`config.mk`:
```
export PLATFORM = asap7
export DESIGN_NAME = seq_comparator
export DESIGN_NICKNAME = d
export VERILOG_FILES = /design/src/rtl/seq_comparator.sv
export SDC_FILE = /design/constraint.sdc
export NUM_CORES = 1
export LEC_CHECK = 0
export BUFFER_PORTS_ARGS = -buffer_cell BUFx2_ASAP7_75t_R
export CAP_MARGIN = 40
export CORE_MARGIN = 1.2
export CORE_UTILIZATION = 30
export CORNER = WC
export DETAILED_ROUTE_END_ITERATION = 12
export PLACE_DENSITY_LB_ADDON = 0.12
export SETUP_SLACK_MARGIN = 40.0
export SLEW_MARGIN = 25
export SYNTH_ARGS = -nofsm -noshare
export SYNTH_HDL_FRONTEND = slang
export SYNTH_SLANG_ARGS = --single-unit
```
`constraint.sdc`:
```
# times in ps, capacitances in fF
create_clock -name clk -period 940 [get_ports clk]
set_clock_uncertainty 15 [all_clocks]
set_input_delay 141 -clock clk [delete_from_list [all_inputs] [get_ports clk]]
set_output_delay 141 -clock clk [all_outputs]
set_load 1 [all_outputs]
```
`src/rtl/seq_comparator.sv`:
```
// Multi-cycle magnitude comparator: walks the operands CHUNK bits at a time from the MSB
// and stops at the first differing chunk. Signed compares are folded into unsigned ones at capture.
module seq_comparator #(
    parameter int WIDTH = 16,
    parameter int CHUNK = 4
) (
    input  logic             clk,
    input  logic             reset,
    input  logic             start,
    input  logic [WIDTH-1:0] a,
    input  logic [WIDTH-1:0] b,
    input  logic             signed_mode,
    output logic             busy,
    output logic             done,
    output logic             a_eq_b,
    output logic             a_gt_b,
    output logic             a_lt_b
);
    localparam int NCHUNK = WIDTH / CHUNK;
    localparam int IDXW   = (NCHUNK > 1) ? $clog2(NCHUNK) : 1;
    localparam logic [IDXW-1:0] IDX_TOP = IDXW'(NCHUNK - 1);

    typedef enum logic {
        IDLE = 1'b0,
        RUN  = 1'b1
    } state_t;

    state_t            state_reg;
    state_t            state_next;
    logic [IDXW-1:0]   idx_reg;
    logic [WIDTH-1:0]  a_cap_reg;
    logic [WIDTH-1:0]  b_cap_reg;
    logic              done_reg;
    logic              eq_reg;
    logic              gt_reg;
    logic              lt_reg;

    logic [CHUNK-1:0]  a_chunk [NCHUNK];
    logic [CHUNK-1:0]  b_chunk [NCHUNK];
    logic [CHUNK-1:0]  cur_a;
    logic [CHUNK-1:0]  cur_b;
    logic              chunk_eq;
    logic              chunk_gt;
    logic              last_chunk;

    genvar gi;
    generate
        for (gi = 0; gi < NCHUNK; gi++) begin : g_chunk
            assign a_chunk[gi] = a_cap_reg[gi*CHUNK +: CHUNK];
            assign b_chunk[gi] = b_cap_reg[gi*CHUNK +: CHUNK];
        end
    endgenerate

    assign cur_a      = a_chunk[idx_reg];
    assign cur_b      = b_chunk[idx_reg];
    assign chunk_eq   = (cur_a == cur_b);
    assign chunk_gt   = (cur_a > cur_b);
    assign last_chunk = (idx_reg == '0);

    always_ff @(posedge clk or posedge reset) begin
        if (reset) begin
            state_reg <= IDLE;
        end else begin
            state_reg <= state_next;
        end
    end

    always_comb begin
        state_next = state_reg;
        case (state_reg)
            IDLE: if (start) state_next = RUN;
            RUN:  if (!chunk_eq || last_chunk) state_next = IDLE;
            default: state_next = IDLE;
        endcase
    end

    always_comb begin
        busy   = (state_reg == RUN);
        done   = done_reg;
        a_eq_b = eq_reg;
        a_gt_b = gt_reg;
        a_lt_b = lt_reg;
    end

    always_ff @(posedge clk or posedge reset) begin
        if (reset) begin
            idx_reg   <= '0;
            a_cap_reg <= '0;
            b_cap_reg <= '0;
            done_reg  <= 1'b0;
            eq_reg    <= 1'b0;
            gt_reg    <= 1'b0;
            lt_reg    <= 1'b0;
        end else begin
            done_reg <= 1'b0;
            if (state_reg == IDLE) begin
                if (start) begin
                    // Flipping both sign bits maps two's-complement order onto unsigned order.
                    a_cap_reg <= a ^ {signed_mode, {(WIDTH-1){1'b0}}};
                    b_cap_reg <= b ^ {signed_mode, {(WIDTH-1){1'b0}}};
                    idx_reg   <= IDX_TOP;
                    eq_reg    <= 1'b0;
                    gt_reg    <= 1'b0;
                    lt_reg    <= 1'b0;
                end
            end else begin
                if (!chunk_eq) begin
                    gt_reg   <= chunk_gt;
                    lt_reg   <= !chunk_gt;
                    done_reg <= 1'b1;
                end else if (last_chunk) begin
                    eq_reg   <= 1'b1;
                    done_reg <= 1'b1;
                end else begin
                    idx_reg <= idx_reg - 1'b1;
                end
            end
        end
    end
endmodule

```
After elaboration in Yosys (flattened, before gate mapping)
Cells that the tools add are included.
- bits in registers: 39
- input port bits: 36
- output and inout bits: 5
- word-level logic and storage cells: 53
- add/sub/neg operators: 1
- magnitude comparators: 2
- equality and inequality tests: 5
- mux-type cells: 24
- bitwise operators: 4
- reduce and logical (&&, ||, !) cells: 9
- operators by type and width (cell ; number):
    $xor A16 B16 Y16 ; 2
    $bmux W4 S2 ; 2
    $mux W4 ; 4
    $mux W1 ; 13
    $mux W2 ; 4
    $reduce_and A3 Y1 ; 2
    $eq A4 B4 Y1 ; 1
    $gt A4 B4 Y1 ; 1
    $ne A2 B1 Y1 const B ; 2
    $ne A2 B2 Y1 const B ; 2
    $reduce_and A2 Y1 ; 2
    $ge A3 B3 Y1 const B ; 1
    $not A2 Y3 ; 1
    $logic_not A1 Y1 ; 2
    $logic_not A2 Y1 ; 1
    $pmux W1 S2 ; 1
    $reduce_bool A2 Y1 ; 1
    $sub A2 B1 Y2 const B ; 1
    $logic_or A1 B1 Y1 ; 1
    $not A1 Y1 ; 1

Depth between registers and ports, before layout
Gate-level depths: netlist (run 1).
- word-level depth: 9
- mapped depth: 8
- mapped depth without buffers: 6

Worst setup path after synthesis (run 1)
OpenSTA, ideal clock, no wires.
- path type: register to register
- from: reg idx_reg[1]
- to: reg gt_reg, in the netlist a_gt_b
- library setup time: 32.5 ps
- arrival time: 443.5 ps
- required time: 892.5 ps
- slack: 449.0 ps
- stages on the path, launching flop included: 9
- buffers on the path: 2
- clock period less this slack: 491.0 ps
- cell sequence: DFFASRHQNx1 > BUFx6f > INVx1 > AO211x2 > OA211x2 > AO211x2 > OA31x2 > OA211x2 > BUFx6f
- longest elaborated chain between the ends: 7
- elaborated cells on any way between the ends: 13
- those cells by class: order compare: 1; eq/ne: 2; mux: 8; bitwise: 1; reduce/logical: 1
- ends and longest elaborated chain (item ; RTL line ; text):
    start: declaration ; 30 ; logic [IDXW-1:0] idx_reg;
    start signal: assignment ; 115 ; idx_reg <= idx_reg - 1'b1;
    $not A2 Y3 (not written as such) (*) ; 54, 55 ;
    $bmux W4 S2, on equally long branches ; 54, 55 ;
    $mux W4, on equally long branches (2 in series) ; 54, 55 ;
    $gt A4 B4 Y1 / $eq A4 B4 Y1 (equally long branches) ; 57, 56 ;
    $mux W1 / $ne A2 B2 Y1 (equally long branches) ; n/a ;
    $mux W1 / $reduce_and A2 Y1 (equally long branches) ; n/a ;
    end signal: assignment ; 108 ; gt_reg <= chunk_gt;
    end: declaration ; 35 ; logic gt_reg;
Mark *: on every way between the ends. The rest lies on a longest branch, timed or not. The select of a mux whose other input is x is not followed.
A chain may end at the register's enable or synchronous reset.

Worst setup path after layout (run 1)
Ends and elaborated chain as after synthesis.

==> flow_metrics.env, run 1 <==
export IMPL_m2_usage=0.105
export IMPL_die_x_um=12.6
export IMPL_path_clk_slew_ps=54
export IMPL_synth_seq_cells=39
export IMPL_netlist_instances=207
export IMPL_avgViaCountPerCell=5.74
export IMPL_finalNonFillerCells=358
export IMPL_grt_busiest_layer="M2"
export IMPL_synth_fa_ha_area_frac=0.00417
export IMPL_start_util=0.310
export IMPL_finish_utilization=0.377
export IMPL_p_leak_uw=0.316
export IMPL_reg2reg_to="a_gt_b"
export IMPL_synth_distinct_cells=26
export IMPL_synth_common_cells="NAND2x1 (45), DFFASRHQNx1 (39), OA21x2 (33)"
export IMPL_period_needed_ps=602
export IMPL_yosys_area_share_simple=0.169
export IMPL_synth_top_flop_cell="DFFASRHQNx1"
export IMPL_yosys_area_top_type="DFFASRHQNx1"
export IMPL_postCtsHoldBufs=0
export IMPL_cts_buffers=5
export IMPL_critical_path_class="reg2reg"
export IMPL_finalHoldViolations=0
export IMPL_final_period_utilization=0.640
export IMPL_reg2regPathDepth=7
export IMPL_syn2layout_area_growth_pct=21.5
export IMPL_drt_pass1_iter_count=4
export IMPL_core_rowCount=37
export IMPL_cts_max_path_buffers=2
export IMPL_tightestPinTransition_ps=193
export IMPL_vias=2054
export IMPL_placed_cells=350
export IMPL_port_buffers=40
export IMPL_maxCapViolCount=0
export IMPL_finalSetupTns_ps=0
export IMPL_fmax_mhz=1660
export IMPL_synth_avg_cell_area_um2=0.152
export IMPL_ir_worst_vdd_mv=1.84
export IMPL_synthXorXnorAreaFrac=0.0306
export IMPL_hold_path_class="in2async"
export IMPL_reg2reg_slack_ps=338
export IMPL_dp_hpwl_um=442
export IMPL_grt_max_degree=69
export IMPL_ys_async_sr_fraction=1.00
export IMPL_fp_dieH_um=12.6
export IMPL_synth_top_area_frac=0.470
export IMPL_gp_congestion=0.533
export IMPL_rsz0062_at_grt="false"
export IMPL_wl_um=599
export IMPL_routed_wl_m4_um=40
export IMPL_cp_data_arrival_time_ps=642
export IMPL_setup_slack_ps=338
export IMPL_drc=0
export IMPL_cts_resized=0
export IMPL_worst_setup_path_end_kind="flop"
export IMPL_io_pins=41
export IMPL_r2r_start="idx_reg[1]"
export IMPL_drt_initial_drc_count=51
export IMPL_wl_m3_um=274
export IMPL_dp_slack_ps=343
export IMPL_grt_pass1_vias=1976
export IMPL_drt_m2_wl_um=253
export IMPL_clkLatencyLatePin_ps=81
export IMPL_setup_violations_final=0
export IMPL_start_kind="flop"
export IMPL_synth_compound_area_frac=0.265
export IMPL_p_total_uw=212
export IMPL_n_antenna_cell=0
export IMPL_grt_pass1_wl_um=958
export IMPL_drtAntennaViolNets=0
export IMPL_m4_usage=0.0196
export IMPL_grtUsageTotal=0.0471
export IMPL_drive_above_1_share=0.426
export IMPL_detail_route_wl_per_cell_um=1.67
export IMPL_post_synth_top_count_cell="NAND2x1"
export IMPL_cts_root_buf="BUFx2"
export IMPL_critical_path_required_ps=980
export IMPL_cts_tree="built"
export IMPL_power_density_nw_per_um2=5550
export IMPL_use_m3=0.0867
export IMPL_synthTopCellsByArea="DFFASRHQNx1 (47%), NAND2x1 (13%), OA21x2 (11%)"
export IMPL_core_area_um2=101
export IMPL_yosysWarnings=1
export IMPL_cts_setup_buffers=0
export IMPL_synth_comb_area_leader="compound AO/OA/AOI/OAI gates"
export IMPL_maxSlewHeadroom=0.397
export IMPL_cts_sinks=39
export IMPL_status="complete, no violations"
export IMPL_dieArea_um2=160
export IMPL_htree_levels=2
export IMPL_slew_violations=0
export IMPL_ys_seq_area_frac=0.470
export IMPL_nNetsFinal=319
export IMPL_syn_cell_area_um2=31.4
export IMPL_cp_max_fo=16
export IMPL_gr_total_overflow=0
==> cell type report <==
class / count / area (µm²)
inverters: 19 / 0.846
tie cells: 39 / 1.71
fillers: 546 / 63.2
well taps: 74 / 2.16
clock buffers: 8 / 0.787
flip-flops and latches: 39 / 14.8
repair buffers: 43 / 3.18
multi-input cells: 136 / 14.7
==> stage by stage <==
stage,hold WS (ps),cell area (µm²)
floorplan,83.4,33.1
global placement,88.3,37.4
detailed placement,88.1,37.4
CTS,65.5,38.2
global route,58.4,38.2
finish,66.8,38.2
==> critical path, stage by stage (launching register included) <==
cell,delay (ps)
DFFASRHQNx1,168
BUFx2,99
NAND2x1,21
OA211x2,64
OR4x1,68
AOI211x1,35
AO221x1,62
OA211x2,43
==> routing by layer <==
layer / up-vias / share of wire
M1: 804 / -
M2: 1138 / 0.42
M3: 85 / 0.46
M4: 27 / 0.067
M5: 0 / 0.052
M6: 0 / 0
M7: - / 0
==> placed cells by master, fill, tap and decap left out, drive strengths merged, types with 3 or more instances in the layout <==
| cell | instances |
|---|---|
| BUF | 51 |
| NAND2 | 45 |
| DFFASRHQN | 39 |
| TIEHI | 39 |
| OA21 | 33 |
| INV | 19 |
| OA211 | 13 |
| AO21 | 8 |
| AND2 | 6 |
| AO211 | 6 |
| XOR2 | 4 |
| OR2 | 3 |
| NOR2 | 3 |
==> how the worst max path moves through the flow <==
stage / startpoint / to
after floorplan: idx_reg[1] / a_gt_b
after global placement: idx_reg[1] / a_gt_b
after detailed placement: idx_reg[1] / a_gt_b
after CTS: idx_reg[1] / a_gt_b
after global routing: idx_reg[1] / a_gt_b
final: idx_reg[1] / a_gt_b
==> cell families (layout without fill, tap and decap cells) <==
| family | after synthesis | after routing |
|---|---|---|
| adder cells (fa/ha/maj) | 1 | 1 |
| AND/OR/NAND/NOR | 60 | 60 |
| flip-flops | 39 | 39 |
| buffers and inverters | 31 | 70 |
| XOR/XNOR | 6 | 6 |
| AO/OA/AOI/OAI | 69 | 69 |
| other | 1 | 39 |
==> power breakdown <==
group          internal [µW]  switching (µW)
clock network           10.6            12.2
logic                   59.8            47.8
registers               64.9            16.5
Power figures use the tool's default switching activity.
==> inputs of run 2 (changes only) <==
ABC_AREA = 1   (was not set)
clock period = 590 ps   (was 940 ps; I/O delays follow)
==> flow_metrics.env, run 2 <==
export IMPL_status="complete, no violations"
export IMPL_yosys_area_top_type="DFFASRHQNx1"
export IMPL_synth_common_cells="NOR2x1 (50), DFFASRHQNx1 (39), AO21x1 (33)"
export IMPL_reg2regPathDepth=11
export IMPL_critical_path_depth=11
export IMPL_power_frac_clock=0.082
export IMPL_drtAntennaViolNets=0
export IMPL_critPathTopFamily="compound AO/OA/AOI/OAI gates"
export IMPL_hold_path_class="in2reg"
export IMPL_tightestPinTransition_ps=181
export IMPL_synthTopCellsByArea="DFFASRHQNx1 (42%), NOR2x1 (12%), AO21x1 (8.1%)"
export IMPL_yosysWarnings=1
export IMPL_path_cells="BUFx6f, INVx11, NOR2x1, OAI21x1, OAI21x1, XNOR2x1, NAND2x2, INVx2, AOI21x1, OAI21x1, NAND2x2"
export IMPL_final_cell_mix="NOR2x1 (50), BUFx2 (44), DFFASRHQNx1 (39), TIEHIx1 (39), AO21x1 (33)"
export IMPL_seq_power_share=0.321
export IMPL_grtUsageTotal=0.0454
export IMPL_dieArea_um2=176
export IMPL_start_kind="flop"
export IMPL_final_common_cell="NOR2x1"
export IMPL_routed_wl_m4_um=41
export IMPL_vias=2201
export IMPL_internal_power_uw=205
export IMPL_setup_worst_path_start="idx_reg[0]"
export IMPL_synth_seq_cells=39
export IMPL_reg2reg_slack_ps=84
export IMPL_setup_violations_final=0
export IMPL_wl_m3_um=270
export IMPL_syn_cell_area_um2=35.4
export IMPL_clkLatencyLatePin_ps=80
export IMPL_nNetsFinal=370
export IMPL_finalSetupTns_ps=0
export IMPL_cts_root_buf="BUFx4"
export IMPL_p_leak_uw=0.339
export IMPL_swShare=0.470
export IMPL_dp_hpwl_um=481
export IMPL_finalHoldViolations=0
export IMPL_cts_max_path_buffers=2
export IMPL_r2r_start="idx_reg[0]"
export IMPL_critPathMaxStageDelay_ps=96
export IMPL_detail_route_wl_per_cell_um=1.53
export IMPL_path_common_cell="OAI21x1"
export IMPL_drive_above_1_share=0.225
export IMPL_cp_max_fo=24
export IMPL_cts_resized=0
export IMPL_maxCapViolCount=0
export IMPL_cp_endpoint="idx_reg[1]"
export IMPL_io_pins=41
export IMPL_post_synth_top_count_cell="NOR2x1"
export IMPL_period_needed_ps=506
export IMPL_critical_path_required_ps=632
export IMPL_power_density_nw_per_um2=9310
export IMPL_gp_congestion=0.517
export IMPL_worst_setup_path_end_kind="flop"
export IMPL_port_buffers=40
export IMPL_fmax_mhz=1980
export IMPL_start_util=0.312
export IMPL_syn2layout_area_growth_pct=17.4
export IMPL_grt_max_degree=37
export IMPL_cts_buffers=5
export IMPL_reg2reg_to="idx_reg[1]"
export IMPL_setup_slack_ps=84.4
export IMPL_netlist_instances=256
export IMPL_synth_top_area_frac=0.417
export IMPL_htree_levels=2
export IMPL_dp_slack_ps=83.8
export IMPL_drt_pass1_iter_count=2
export IMPL_share_comb_of_total_power=0.597
export IMPL_n_antenna_cell=0
export IMPL_gr_total_overflow=0
export IMPL_ir_worst_vdd_mv=3.04
export IMPL_finish_utilization=0.366
export IMPL_synth_avg_cell_area_um2=0.138
export IMPL_critical_path_class="reg2reg"
export IMPL_ys_seq_area_frac=0.417
export IMPL_crit_buf_inv=3
export IMPL_avgViaCountPerCell=5.36
export IMPL_fp_dieH_um=13.3
export IMPL_synth_top_flop_cell="DFFASRHQNx1"
export IMPL_core_rowCount=39
export IMPL_drt_initial_drc_count=47
export IMPL_grt_pass1_vias=2040
export IMPL_critPathSlowestCell="DFFASRHQNx1"
export IMPL_die_x_um=13.3
export IMPL_synth_distinct_cells=24
export IMPL_core_area_um2=114
export IMPL_drc=0
export IMPL_cts_sinks=39
export IMPL_rsz0062_at_grt="false"
export IMPL_p_sw_uw=182
export IMPL_slew_violations=0
export IMPL_final_period_utilization=0.857
export IMPL_ys_async_sr_fraction=1.00
export IMPL_wl_um=630
export IMPL_path_clk_slew_ps=34
export IMPL_p_total_uw=387
export IMPL_postCtsHoldBufs=0
export IMPL_drt_m2_wl_um=291
export IMPL_maxSlewHeadroom=0.435
export IMPL_grt_pass1_wl_um=1020
export IMPL_cts_tree="built"
export IMPL_cts_setup_buffers=0
export IMPL_cp_data_arrival_time_ps=548
## run 2: cells by family after synthesis
family / after synthesis / share of synthesized area
XOR/XNOR: 4 / 0.0189
flip-flops: 39 / 0.417
other: 1 / 0.00123
AND/OR/NAND/NOR: 96 / 0.261
buffers and inverters: 47 / 0.100
AO/OA/AOI/OAI: 69 / 0.202
## run 2: area by class of cell
class                           count  area, µm²
Timing Repair Buffer               46       3.51
Tap cell                           78       2.27
Sequential cell                    39       14.8
Tie cell                           39       1.71
Fill cell                         599       72.1
Clock buffer                        6      0.583
Multi-Input combinational cell    169       17.1
Inverter                           34       1.69
## run 2: how the worst min path moves through the flow
stage	startpoint	to	depth (start not counted)
2_1_floorplan	a_eq_b	a_eq_b	1
3_3_place_gp	a_eq_b	a_eq_b	1
3_5_place_dp	a_eq_b	a_eq_b	1
4_1_cts	a[8]	a_cap_reg[8]	2
5_1_grt	b[7]	b_cap_reg[7]	2
6_report	b[3]	b_cap_reg[3]	2
## run 2: power by group through the flow
stage | sequential (µW) | clock [µW] | combinational [µW]
2_1_floorplan | 122 | 0 | 223
3_3_place_gp | 127 | 0 | 233
3_5_place_dp | 126 | 0 | 234
4_1_cts | 125 | 33.2 | 235
5_1_grt | 126 | 35.0 | 247
6_report | 124 | 31.9 | 231
## run 2: metrics by stage
stage | cells | hold slack [ps] | area, µm²
after floorplan | 294 | 65.1 | 37.1
after global placement | 405 | 68.0 | 41.0
after detailed placement | 405 | 69.9 | 41.0
after CTS | 411 | 15.5 | 41.6
after global routing | 411 | 13.5 | 41.6
final | 411 | 18.6 | 41.6
## run 2: per-layer routing
layer | GRT usage | vias up | share of wire
M7 | 0 | - | 0
M6 | 0 | 0 | 0
M5 | 0.0195 | 0 | 0.041
M4 | 0.0185 | 19 | 0.065
M3 | 0.0771 | 69 | 0.43
M2 | 0.110 | 1201 | 0.46
M1 | - | 912 | -
==> inputs of run 3 (changes only) <==
CELL_PAD_IN_SITES_DETAIL_PLACEMENT = 1   (was not set)
CELL_PAD_IN_SITES_GLOBAL_PLACEMENT = 1   (was not set)
clock period = 620 ps   (was 590 ps; I/O delays follow)
==> flow_metrics.env, run 3 (same netlist as run 2, synthesis figures left out) <==
export IMPL_drive_above_1_share=0.232
export IMPL_finalHoldViolations=0
export IMPL_nNetsFinal=371
export IMPL_tightestPinTransition_ps=187
export IMPL_clkLatencyLatePin_ps=81
export IMPL_vias=2244
export IMPL_gr_total_overflow=0
export IMPL_dpl_instance_area_um2=41.0
export IMPL_ir_worst_vdd_mv=2.75
export IMPL_cts_setup_buffers=0
export IMPL_cts_sinks=39
export IMPL_drc=0
export IMPL_path_clk_slew_ps=36
export IMPL_drt_initial_drc_count=13
export IMPL_cp_max_fo=15
export IMPL_final_period_utilization=0.838
export IMPL_critical_path_class="reg2reg"
export IMPL_p_leak_uw=0.344
export IMPL_cts_root_buf="BUFx4"
export IMPL_drtAntennaViolNets=0
export IMPL_fill_cells=703
export IMPL_path_cells="BUFx3, INVx11, NOR2x1, OAI21x1, OAI21x1, XNOR2x1, NAND2x2, INVx2, AOI21x1, NOR2x1, NOR2x2"
export IMPL_start_kind="flop"
export IMPL_postCtsHoldBufs=0
export IMPL_maxCapViolCount=0
export IMPL_power_density_nw_per_um2=9070
export IMPL_grt_pass1_vias=2254
export IMPL_avgViaCountPerCell=5.42
export IMPL_grt_pass1_wl_um=1110
export IMPL_wl_um=668
export IMPL_final_common_cell="NOR2x1"
export IMPL_grt_max_degree=30
export IMPL_cts_tree="built"
export IMPL_reg2regPathDepth=11
export IMPL_hold_depth=2
export IMPL_setup_slack_ps=100
export IMPL_core_rowCount=39
export IMPL_finalSetupTns_ps=0
export IMPL_slew_violations=0
export IMPL_maxSlewHeadroom=0.415
export IMPL_cts_buffers=5
export IMPL_reg2reg_slack_ps=100
export IMPL_cts_max_path_buffers=2
export IMPL_cp_data_arrival_time_ps=560
export IMPL_syn2layout_area_growth_pct=18.4
export IMPL_dp_hpwl_um=525
export IMPL_critPathSlowestCell="DFFASRHQNx1"
export IMPL_drt_pass1_iter_count=2
export IMPL_grtUsageTotal=0.0485
export IMPL_final_area_um2=41.9
export IMPL_final_cell_mix="NOR2x1 (50), BUFx2 (45), DFFASRHQNx1 (39), TIEHIx1 (39), AO21x1 (33)"
export IMPL_core_area_um2=114
export IMPL_rsz0062_at_grt="false"
export IMPL_critical_path_required_ps=660
export IMPL_io_pins=41
export IMPL_start_util=0.312
export IMPL_setup_violations_final=0
export IMPL_status="complete, no violations"
export IMPL_dieArea_um2=176
export IMPL_fp_dieH_um=13.3
export IMPL_gp_congestion=0.526
export IMPL_period_needed_ps=520
export IMPL_fmax_mhz=1920
export IMPL_htree_levels=2
export IMPL_port_buffers=40
export IMPL_detail_route_wl_per_cell_um=1.61
export IMPL_n_antenna_cell=0
export IMPL_critPathMaxStageDelay_ps=98
export IMPL_hold_path_class="in2reg"
export IMPL_worst_setup_path_end_kind="flop"
export IMPL_cts_resized=0
export IMPL_dp_slack_ps=99.6
export IMPL_die_x_um=13.3
run 3: where the power goes:
part	internal, µW	switching, µW
clock network	21.4	19.7
logic	85.5	133
registers	96.0	24.2
run 3: layout make-up:
cell class | count | area [µm²] | area share
Clock inverter | 1 | 0.0729 | 0.00174
Tie cell | 39 | 1.71 | 0.0407
Multi-Input combinational cell | 169 | 17.1 | 0.407
Sequential cell | 39 | 14.8 | 0.353
Inverter | 34 | 1.69 | 0.0403
Timing Repair Buffer | 47 | 3.46 | 0.0824
Tap cell | 78 | 2.27 | 0.0542
Clock buffer | 7 | 0.889 | 0.0212
run 3: final timing paths:
path / from / to
hold / removal: a[9] / a_cap_reg[9]
setup reg to reg: idx_reg[0] / a_gt_b
hold reg to reg: a_eq_b / a_eq_b
min in group asynchronous: reset / b_cap_reg[14]
setup / recovery: idx_reg[0] / a_gt_b
max in group asynchronous: reset / idx_reg[0]
run 3: worst max-delay path: cells and delay by family (launching register included):
| kind | cells | cell delay [ps] |
|---|---|---|
| buf+inv | 3 | 120 |
| flops | 1 | 98 |
| xor+xnor | 1 | 45 |
| simple gates | 4 | 117 |
| compound gates | 3 | 92 |
run 3: routing by layer:
layer,wire length [µm],track usage,up-vias
M7,0,0,-
M3,282,0.0832,65
M1,-,-,916
M2,325,0.121,1240
M4,32,0.0176,23
M5,27,0.0177,0
M6,0,0,0
run 3: per-stage QoR:
stage                     std cells  utilization  power, µW  hold slack, ps
after detailed placement        406        0.360        344            69.4
after floorplan                 294            -        329            65.1
final                           414        0.369        380            22.0
after global placement          406        0.360        342            68.0
after global routing            414        0.369        401            16.1
after CTS                       414        0.369        385            19.0
